===== src/rtl/v_pkg.sv =====
// Shared types for the list manager and its update-bus ingress.
package v_pkg;

    typedef logic [7:0]  id_t;
    typedef logic [1:0]  cmd_t;
    typedef logic [15:0] key_t;
    typedef logic [15:0] size_t;

    typedef struct packed {
        id_t   prod_id;
        cmd_t  cmd;
        key_t  key;
        size_t size;
    } upd_t;

endpackage


===== src/rtl/v_upd_fifo.sv =====
// Update FIFO: storage, wrapping pointers, level and full/empty flags.
module v_upd_fifo
    import v_pkg::*;
#(
    parameter  int DEPTH = 8,
    localparam int AW    = $clog2(DEPTH)
) (
    input  logic        clk,
    input  logic        arst_n,
    input  logic        i_push,
    input  logic        i_pop,
    input  logic        i_flush,
    input  upd_t        i_wdata,
    output upd_t        o_rdata,
    output logic [AW:0] o_level,
    output logic        o_empty,
    output logic        o_full
);

    logic [AW-1:0] wptr_q, wptr_d;
    logic [AW-1:0] rptr_q, rptr_d;
    logic [AW:0]   level_q, level_d;
    upd_t          mem_q [DEPTH];

    always_comb begin
        wptr_d  = wptr_q;
        rptr_d  = rptr_q;
        level_d = level_q;
        if (i_flush) begin
            wptr_d  = '0;
            rptr_d  = '0;
            level_d = '0;
        end else begin
            wptr_d  = wptr_q + AW'(i_push);
            rptr_d  = rptr_q + AW'(i_pop);
            level_d = level_q + (AW+1)'(i_push) - (AW+1)'(i_pop);
        end
    end

    always_ff @(posedge clk or negedge arst_n) begin
        if (!arst_n) begin
            wptr_q  <= '0;
            rptr_q  <= '0;
            level_q <= '0;
        end else begin
            wptr_q  <= wptr_d;
            rptr_q  <= rptr_d;
            level_q <= level_d;
        end
    end

    // Storage is not reset; only slots between the pointers are ever read.
    always_ff @(posedge clk) begin
        if (i_push && !i_flush) mem_q[wptr_q] <= i_wdata;
    end

    assign o_rdata = mem_q[rptr_q];
    assign o_level = level_q;
    assign o_empty = (level_q == '0);
    assign o_full  = (level_q == (AW+1)'(DEPTH));

endmodule


===== src/rtl/v_upd_ingress.sv =====
// Update-bus ingress: buffers producer updates and issues one at a time to v
// only while v is idle.
module v_upd_ingress
    import v_pkg::*;
#(
    parameter  int DEPTH = 8,
    localparam int AW    = $clog2(DEPTH)
) (
    input  logic        clk,
    input  logic        arst_n,
    input  logic        i_in_vld,
    input  id_t         i_in_prod_id,
    input  cmd_t        i_in_cmd,
    input  key_t        i_in_key,
    input  size_t       i_in_size,
    output logic        o_in_rdy,
    input  logic        i_flush,
    output logic        o_upd_vld_r,
    output id_t         o_upd_prod_id_r,
    output cmd_t        o_upd_cmd_r,
    output key_t        o_upd_key_r,
    output size_t       o_upd_size_r,
    input  logic        i_busy_r,
    output logic [AW:0] o_level_r,
    output logic        o_empty_r,
    output logic        o_full_r,
    output logic [31:0] o_issued_cnt_r
);

    upd_t        in_upd, head_upd;
    upd_t        upd_q, upd_d;
    logic        upd_vld_q, upd_vld_d;
    logic [31:0] cnt_q, cnt_d;
    logic        push, issue;

    assign in_upd   = '{prod_id: i_in_prod_id, cmd: i_in_cmd, key: i_in_key, size: i_in_size};
    assign o_in_rdy = !o_full_r && !i_flush;
    assign push     = i_in_vld && o_in_rdy;
    // Blocking on our own valid forces an idle cycle so v's busy catches up.
    assign issue    = !o_empty_r && !i_busy_r && !upd_vld_q && !i_flush;

    v_upd_fifo #(.DEPTH(DEPTH)) u_fifo (
        .clk     (clk),
        .arst_n  (arst_n),
        .i_push  (push),
        .i_pop   (issue),
        .i_flush (i_flush),
        .i_wdata (in_upd),
        .o_rdata (head_upd),
        .o_level (o_level_r),
        .o_empty (o_empty_r),
        .o_full  (o_full_r)
    );

    always_comb begin
        upd_vld_d = issue;
        upd_d     = issue ? head_upd : upd_q;
        cnt_d     = cnt_q + 32'(issue);
    end

    always_ff @(posedge clk or negedge arst_n) begin
        if (!arst_n) begin
            upd_vld_q <= 1'b0;
            upd_q     <= '0;
            cnt_q     <= '0;
        end else begin
            upd_vld_q <= upd_vld_d;
            upd_q     <= upd_d;
            cnt_q     <= cnt_d;
        end
    end

    assign o_upd_vld_r     = upd_vld_q;
    assign o_upd_prod_id_r = upd_q.prod_id;
    assign o_upd_cmd_r     = upd_q.cmd;
    assign o_upd_key_r     = upd_q.key;
    assign o_upd_size_r    = upd_q.size;
    assign o_issued_cnt_r  = cnt_q;

endmodule


===== config.mk =====
export PLATFORM = asap7
export DESIGN_NAME = v_upd_ingress
export DESIGN_NICKNAME = d
export VERILOG_FILES = /design/src/rtl/v_pkg.sv /design/src/rtl/v_upd_fifo.sv /design/src/rtl/v_upd_ingress.sv
export SDC_FILE = /design/constraint.sdc
export NUM_CORES = 1
export LEC_CHECK = 0
export BUFFER_PORTS_ARGS = -buffer_cell BUFx2_ASAP7_75t_R
export CORE_UTILIZATION = 44
export CORNER = BC
export DETAILED_ROUTE_END_ITERATION = 16
export PLACE_DENSITY = 0.65
export SLEW_MARGIN = 20
export SYNTH_ARGS = -nofsm -noshare
export SYNTH_HDL_FRONTEND = slang
export SYNTH_HIERARCHICAL = 1
export SYNTH_MINIMUM_KEEP_SIZE = 0
export SYNTH_SLANG_ARGS = --single-unit

===== constraint.sdc =====
# times in ps, capacitances in fF
create_clock -name clk -period 350 [get_ports clk]
set_input_delay 35 -clock clk [delete_from_list [all_inputs] [get_ports clk]]
set_output_delay 35 -clock clk [all_outputs]
set_load 0.5 [all_outputs]

==> metrics.yaml, run 1 <==
crit_path_cell_trace: "INVx1 -> AND4x1 -> NOR2x1 -> AND2x2 -> NAND2x1 -> OR4x2 -> BUFx3 -> NAND2x1 -> OA21x2"
grt_max_degree: 87
rsz0062_at_grt: "false"
required_ps: 412
fin_util: 0.491
dr_total_vias: 18700
cp-end-kind: "register"
setup_tns_ps: 0
p_seq_frac: 0.462
port_buffers: 128
hold_viol: 0
hold_path_class: "input port to register"
syn2layout_area_growth_pct: 10.2
power_switching_uw: 1450
max_freq_mhz: 3440
cts_tree: "built"
antenna_left: 0
worstPathArrival_ps: 353
dieArea_sq_um: 751
skew_ps: 7.46
ys_seq_elements: 421
syn_area_sq_um: 284
p_clk_frac: 0.263
avgSynthCellArea_sq_um: 0.130
preCtsSetupSlack_ps: 60.4
wirelength_um: 5690
grt.overflow.total: 0
dpl.hpwl_um: 3530
path_max_fanout: 19
cts_inserted_buffers: 23
start_util: 0.446
period_minus_slack_ps: 291
core_area_sq_um: 637
grtUsageTotal: 0.0885
power_leakage_uw: 0.191
combPwrFrac: 0.276
path_class: "register to register"
wl_per_cell_um: 2.13
critPathSlowestCell: "OR4x2"
cap_viol_max_count: 0
layout.cells.non_filler: 2667
ir_drop_mv: 5.50
rows: 93
place_inst: 2526
root_buffer: "BUFx8"
ys_warn_count: 33
crit_top_cell: "NAND2x1"
h-tree-depth: 1
die_w_um: 27.4
clk_pin_slew_worst_paths_ps: 15
netlist_instances: 2188
ios: 129
drtPass1Iterations: 4
totalPowerFinal_uw: 5330
cp-start-kind: "register"
min_period_over_period: 0.831
intPower_uw: 3880
clk_path_buf_depth: 3
cellPowerDensity_nw_per_um2: 17000
netSwitchingFraction: 0.273
grt_pass1_wl_um: 8880
n_antenna_cell: 0
drt-vias-per-instance: 7.03
critPathTopFamily: "simple AND/OR/NAND/NOR gates"
yosys.cell_types.count: 31
nets: 2466
die_y_um: 27.4
clock_latency_ps: 71
cts.sinks: 421
synth-seq-area-share: 0.458
gp_congestion: 0.548
grt_pass1_vias: 17000
worst_pin_slew_ps: 232
outcome: "finished, final reports clean"
cp_num_buf_inv: 2
slew_violations: 0
layout_setup_ws_ps: 59.0
drive_gt1_frac: 0.275
setup_violations: 0
max_stage_delay_ps: 62
cts_resized: 0
cts_setup_buffers: 0
slew_headroom: 0.274
route.detailed.drc: 0
drtIter0Drc: 432
[tightest hold or removal path, stage by stage]
cell and delay [ps]:
BUFx2 11, BUFx2 12, BUFx2 15, AO21x1 15
[repair_timing]
item                                    CTS  global route
endpoints found under the hold margin   371             0
endpoints found under the setup margin    0             0
hold buffers                            100             0
[final timing paths]
| path | startpoint | to | slack (ps) | cells after the start |
|---|---|---|---|---|
| max | u_fifo/o_level[3] | u_fifo/mem_q[6][12] | 59 | 9 |
| min | i_in_prod_id[1] | u_fifo/mem_q[5][35] | 6 | 4 |
| max reg2reg | u_fifo/o_level[3] | u_fifo/mem_q[6][12] | 59 | 9 |
| min reg2reg | o_issued_cnt_r[31] | o_issued_cnt_r[31] | 42 | 2 |
| max in group asynchronous | arst_n | o_upd_prod_id_r[3] | 294 | 5 |
| min in group asynchronous | arst_n | o_issued_cnt_r[28] | 15 | 5 |
[metrics by stage]
step / instance area (sq um) / hold WS, ps
6_report: 313 / 5.79
5_1_grt: 313 / 2.15
4_1_cts: 313 / 4.34
3_5_place_dp: 296 / 42.5
3_3_place_gp: 296 / 42.1
2_1_floorplan: 288 / 18.1
[metal layers]
layer	track usage	vias up	wire, um
M7	0	-	0
M6	0	0	0
M2	0.228	10300	2480
M5	0.0134	0	124
M1	-	7477	-
M4	0.0138	116	417
M3	0.175	897	2670
[cells by family after synthesis]
family                   synth area share
AO/OA/AOI/OAI                       0.216
XOR/XNOR                           0.0203
adder cells (fa/ha/maj)          0.000719
buffers and inverters              0.0878
flip-flops                          0.458
other                            0.000308
AND/OR/NAND/NOR                     0.217
[placed cells by master, fill, tap and decap left out]
cell and instances:
XNOR2x2 25, AND4x2 3, OR4x2 1, XNOR2x1 10
OR5x1 14, TIEHIx1 85, INVx2 5, OR2x2 9
NOR2x2 1, NOR2x1 335, BUFx2 230, AO21x2 40
AOI21x1 1, INVx4 3, FAx1 1, OR4x1 26
OAI21x1 3, INVx3 4, BUFx3 25, BUFx6f 20
AO21x1 377, BUFx16f 20, OR3x1 59, BUFx4f 2
AND4x1 2, DFFHQNx1 336, NAND2x1 175, INVx5 2
INVx6 1, AND5x2 4, AND5x1 2, DFFASRHQNx1 85
OA211x2 126, OA21x2 89, BUFx8 5, AND3x1 4
BUFx24 4, INVx1 250, AND2x2 50
[state kept, by name, summed over array words and instances, names as in the netlist, 3 cells and up]
signal,flops
o_issued_cnt_r,32
o_upd_key_r,16
o_upd_prod_id_r,8
o_upd_size_r,16
u_fifo/mem_q,336
u_fifo/o_level,4
u_fifo/rptr_q,3
u_fifo/wptr_q,3
[power groups by stage]
stage	clock network, uW	registers, uW	logic [uW]
4_1_cts	1410	2460	1480
2_1_floorplan	0	2500	1180
3_3_place_gp	0	2520	1430
6_report	1400	2460	1470
3_5_place_dp	0	2520	1440
5_1_grt	1460	2470	1540
[final cells by class]
| type | count | area (sq um) |
|---|---|---|
| tie | 85 | 3.72 |
| fill | 3249 | 324 |
| clock inverter | 9 | 0.802 |
| multi-input combinational | 1357 | 129 |
| tap | 233 | 6.79 |
| sequential | 421 | 130 |
| inverter | 256 | 11.3 |
| clock buffer | 32 | 8.98 |
| timing repair buffer | 274 | 22.2 |
[cell usage after synthesis (all sizes together)]
| cell | n | area share |
|---|---|---|
| AO21 | 417 | 0.13 |
| DFFHQN | 336 | 0.34 |
| NOR2 | 336 | 0.10 |
| INV | 256 | 0.040 |
| NAND2 | 175 | 0.054 |
| BUF | 152 | 0.048 |
| OA211 | 126 | 0.052 |
| OA21 | 89 | 0.032 |
| DFFASRHQN | 85 | 0.11 |
| OR3 | 59 | 0.018 |
| AND2 | 50 | 0.015 |
| XNOR2 | 35 | 0.020 |
| OR4 | 27 | 0.0097 |
| OR5 | 14 | 0.0057 |
| OR2 | 9 | 0.0028 |
| AND5 | 6 | 0.0043 |
| AND4 | 5 | 0.0018 |
| AND3 | 4 | 0.0012 |
| OAI21 | 3 | 0.0012 |
| TIEHI | 2 | 0.00031 |
| AOI21 | 1 | 0.00041 |
| FA | 1 | 0.00072 |
No activity file was read; power rests on OpenSTA's default activity.
==> run 2: changes to the inputs <==
==> constraint.sdc (replaced) <==
# times in ps, capacitances in fF
create_clock -name clk -period 300 [get_ports clk]
set_input_delay 30 -clock clk [delete_from_list [all_inputs] [get_ports clk]]
set_output_delay 30 -clock clk [all_outputs]
set_load 0.5 [all_outputs]
==> run 2 against run 1 <==
Sequential share of layout area grew 0.076 points. Flip-flop and latch count is the same. Count of clock-buffer cells in the layout is the same. Global-route usage is essentially flat. Critical path depth shrank 1. Setup slack lost 38 ps. Sequential power grew 17%. Largest power group unchanged. Via count shrank 0.68%. Register-to-register slack lost 38 ps.
==> metrics.yaml, run 2 (synthesis results as in run 1) <==
dr_total_vias: 18600
required_ps: 357
drive_gt1_frac: 0.274
path_max_fanout: 48
grt.overflow.total: 0
clk_pin_slew_worst_paths_ps: 22
cp-end-kind: "register"
path_class: "register to register"
place_inst: 2531
slew_violations: 0
grtUsageTotal: 0.0885
n_antenna_cell: 0
grt_max_degree: 59
drt-vias-per-instance: 6.99
hold_viol: 0
die_y_um: 27.4
wl_m2_um: 2480
start_util: 0.446
core_area_sq_um: 637
gp_congestion: 0.549
cts_resized: 0
ir_drop_mv: 6.31
hold_path_class: "input port to register"
endpoint: "u_fifo/rptr_q[2]"
grt_pass1_vias: 17000
max_stage_delay_ps: 57
final_common_cell: "AO21x1"
skew_ps: 10.1
root_buffer: "BUFx8"
cp-start-kind: "register"
crit_start: "u_fifo/o_level[0]"
port_buffers: 128
r2r_end: "u_fifo/rptr_q[2]"
rows: 93
dpl.hpwl_um: 3540
min_period_over_period: 0.931
final_cell_mix: "AO21x1, DFFHQNx1, NOR2x1, INVx1, BUFx2"
largest_register_ffs: 336
critPathSlowestCell: "DFFASRHQNx1"
slew_headroom: 0.608
die_w_um: 27.4
setup_violations: 0
ff2ff_path_depth: 8
layout.cells.non_filler: 2665
r2r_slack_ps: 21
m4_usage: 0.0143
cts_inserted_buffers: 23
rsz0062_at_grt: "false"
period_minus_slack_ps: 279
syn2layout_area_growth_pct: 10.0
nets: 2464
seq_area_sq_um: 130
wl_m3_um: 2670
route.detailed.drc: 0
final_area_sq_um: 312
cts.sinks: 421
grt-busiest-layer: "M2"
multi_input_area_sq_um: 129
dieArea_sq_um: 751
power_leakage_uw: 0.191
clock_latency_ps: 74
grt_pass1_wl_um: 8860
cts_tree: "built"
outcome: "finished, final reports clean"
max_freq_mhz: 3580
fillers: 3214
drtIter0Drc: 513
ios: 129
cap_viol_max_count: 0
worst_pin_slew_ps: 126
wirelength_um: 5660
grt_util_m3: 0.177
h-tree-depth: 1
setup_tns_ps: 0
crit_path_cell_trace: "AND4x1 -> OR4x1 -> INVx2 -> BUFx3 -> INVx1 -> OR3x1 -> XNOR2x2 -> AND2x2"
clk_path_buf_depth: 3
rr_startpoint: "u_fifo/o_level[0]"
placed_area_sq_um: 297
largest-register: "u_fifo/mem_q"
antenna_left: 0
wl_per_cell_um: 2.12
cellPowerDensity_nw_per_um2: 19600
grtUsagem2: 0.226
worstPathArrival_ps: 336
drtPass1Iterations: 4
dr_wl_m4_um: 386
==> run 2: power by group <==
group          internal, uW  total (uW)  leakage (uW)  switching [uW]
Clock                   788        1540       0.00870             750
Combinational          1030        1710         0.128             677
Sequential             2630        2870        0.0540             243
==> run 2: worst min-delay path by stage <==
| stage | cells after the start | to | slack, ps | startpoint |
|---|---|---|---|---|
| 2_1_floorplan | 0 | o_issued_cnt_r[0] | 13 | arst_n |
| 3_3_place_gp | 2 | o_issued_cnt_r[31] | 42 | o_issued_cnt_r[31] |
| 3_5_place_dp | 2 | o_issued_cnt_r[31] | 42 | o_issued_cnt_r[31] |
| 4_1_cts | 4 | u_fifo/mem_q[2][12] | 0.06 | i_in_size[12] |
| 5_1_grt | 4 | u_fifo/mem_q[3][38] | 0.7 | i_in_prod_id[4] |
| 6_report | 4 | u_fifo/mem_q[1][16] | 2 | i_in_key[0] |
==> run 2: final cells by class <==
class | instances | share of cell area
clock buffer | 32 | 0.0266
inverter | 256 | 0.0362
timing repair buffer | 272 | 0.0714
clock inverter | 9 | 0.00238
tie | 85 | 0.0119
sequential | 421 | 0.417
tap | 233 | 0.0217
multi-input combinational | 1357 | 0.413
==> run 2: repair_timing <==
| item | 4_1_cts | 5_1_grt |
|---|---|---|
| setup buffers | 0 | 0 |
| hold buffers | 93 | 0 |
| endpoints found under the hold margin | 378 | 0 |
==> run 2: per-stage QoR <==
stage / power (uW) / setup slack, ps / util / hold slack, ps
detailed placement: 4620 / 30.0 / 0.465 / 42.5
CTS: 6150 / 28.3 / 0.490 / 0.0557
global placement: 4610 / 31.2 / 0.465 / 42.1
floorplan: 4300 / 11.3 / - / 13.1
finish: 6120 / 20.7 / 0.490 / 1.61
global route: 6300 / 16.7 / 0.490 / 0.682
==> run 2: routing by layer <==
| metal | up-vias | share of wire |
|---|---|---|
| M4 | 105 | 0.068 |
| M3 | 768 | 0.47 |
| M6 | 0 | 0 |
| M5 | 2 | 0.021 |
| M2 | 10300 | 0.44 |
| M1 | 7474 | - |
| M7 | - | 0 |
==> run 2: critical path, delay by kind of cell, from the launching register on <==
family,cells,cell delay [ps]
flip-flops,1,57
XOR/XNOR,1,22
AND/OR/NAND/NOR,4,97
buffers and inverters,3,83
==> run 3: changes to the inputs <==
--- a/config.mk
+++ b/config.mk
@@ -9,7 +9,7 @@
 export CORE_UTILIZATION = 44
 export CORNER = BC
 export DETAILED_ROUTE_END_ITERATION = 16
-export PLACE_DENSITY = 0.65
+export PLACE_DENSITY_LB_ADDON = 0.25
 export SLEW_MARGIN = 20
 export SYNTH_ARGS = -nofsm -noshare
 export SYNTH_HDL_FRONTEND = slang
==> run 3 against run 2 <==
Combinational power barely moved. Cell count is 0.34% higher. First-iteration DRC count decreased by 3.5%. Global-route usage shrank 0.071 points. Critical path type unchanged. Sequential power about the same. Largest power group unchanged.
==> metrics.yaml, run 3 (synthesis results as in run 1) <==
outcome: "finished, final reports clean"
root_buffer: "BUFx8"
grt_pass1_vias: 16900
cts_tree: "built"
slew_violations: 0
port_buffers: 128
power_leakage_uw: 0.191
worst_pin_slew_ps: 158
ir_drop_mv: 6.42
place_inst: 2529
setup_violations: 0
rsz0062_at_grt: "false"
drive_gt1_frac: 0.277
route.detailed.drc: 0
h-tree-depth: 1
min_period_over_period: 0.957
cap_viol_max_count: 0
wl_per_cell_um: 2.10
grt_pass1_wl_um: 8830
clk_path_buf_depth: 3
wl_m3_um: 2590
drt-vias-per-instance: 7.04
start_util: 0.446
dieArea_sq_um: 751
wirelength_um: 5620
preCtsSetupSlack_ps: 33.8
core_area_sq_um: 637
grt_max_degree: 87
hold_viol: 0
cts.sinks: 421
antenna_left: 0
totalPowerFinal_uw: 6140
cp-start-kind: "register"
dr_wl_m4_um: 421
hold_path_class: "input port to register"
layout_setup_ws_ps: 12.9
cellPowerDensity_nw_per_um2: 19600
clock_latency_ps: 74
cts_inserted_buffers: 23
max_freq_mhz: 3480
dr_total_vias: 18800
ios: 129
skew_ps: 10.5
dpl.hpwl_um: 3560
wl_m2_um: 2500
final_cell_mix: "AO21x1, DFFHQNx1, NOR2x1, INVx1, BUFx2"
cp-end-kind: "register"
path_class: "register to register"
worstPathArrival_ps: 355
slew_headroom: 0.508
largest_register_ffs: 336
cts_setup_buffers: 0
layout.cells.non_filler: 2674
syn2layout_area_growth_pct: 10.1
required_ps: 368
setup_tns_ps: 0
n_antenna_cell: 0
drtPass1Iterations: 4
path_max_fanout: 36
rows: 93
gp_congestion: 0.545
min_path_cells: 4
grtUsageTotal: 0.0878
drtIter0Drc: 495
hold_ws_ps: 3.55
final_common_cell: "AO21x1"
period_minus_slack_ps: 287
clk_pin_slew_worst_paths_ps: 15
top_layer: "M5"
ff2ff_path_depth: 10
grt.overflow.total: 0
die_y_um: 27.4
die_w_um: 27.4
largest-register: "u_fifo/mem_q"
nets: 2473
run 3: changes by cell type in the layout (fill, tap and decap cells not counted), moves of 2 or more:
cell	previous run	this run
BUFx4f	3	1
BUFx8	4	6
BUFx2	223	236
INVx5	2	0
run 3: final cells by class:
type / instances / area (sq um)
fillers: 3235 / 324
flip-flops and latches: 421 / 130
tie cells: 85 / 3.72
clock buffers: 34 / 8.57
well taps: 233 / 6.79
multi-input cells: 1357 / 129
clock inverters: 7 / 0.554
repair buffers: 281 / 22.6
inverters: 256 / 11.3
run 3: layer usage:
metal	vias up	global-route usage
M1	7493	-
M2	10400	0.230
M3	870	0.169
M4	101	0.0171
M5	0	0.0124
M6	0	0
M7	-	0
run 3: worst max-delay path: stages, from the launching register on:
cell	delay, ps
DFFASRHQNx1	44
INVx1	16
AND4x1	20
NOR2x1	10
AND2x2	28
BUFx3	22
AND5x2	38
BUFx6f	23
NOR2x1	16
AO21x1	18
BUFx2	14
run 3: worst paths after layout:
| check | from | endpoint | slack (ps) |
|---|---|---|---|
| worst max register to register | u_fifo/o_level[3] | u_fifo/mem_q[3][31] | 13 |
| worst min-delay path | i_in_cmd[0] | u_fifo/mem_q[3][32] | 4 |
| worst min register to register | o_issued_cnt_r[31] | o_issued_cnt_r[31] | 43 |
| max in group asynchronous | arst_n | o_upd_key_r[2] | 233 |
| min in group asynchronous | arst_n | o_issued_cnt_r[16] | 11 |
| worst max-delay path | u_fifo/o_level[3] | u_fifo/mem_q[3][31] | 13 |
run 3: through the flow:
step                      utilization  area (sq um)
after floorplan                     -           288
after global placement          0.465           296
after detailed placement        0.465           296
after CTS                       0.491           313
after global routing            0.491           313
final                           0.491           313
run 3: what timing repair did:
| item | in CTS | in global routing |
|---|---|---|
| hold buffers | 103 | 1 |
| resized for setup | 0 | 0 |
| hold endpoints to repair | 430 | 3 |
run 3: power by group:
group | switching (uW) | total [uW] | internal, uW
clock | 747 | 1550 | 806
combinational | 677 | 1720 | 1040
sequential | 244 | 2870 | 2630
total | 1670 | 6140 | 4470
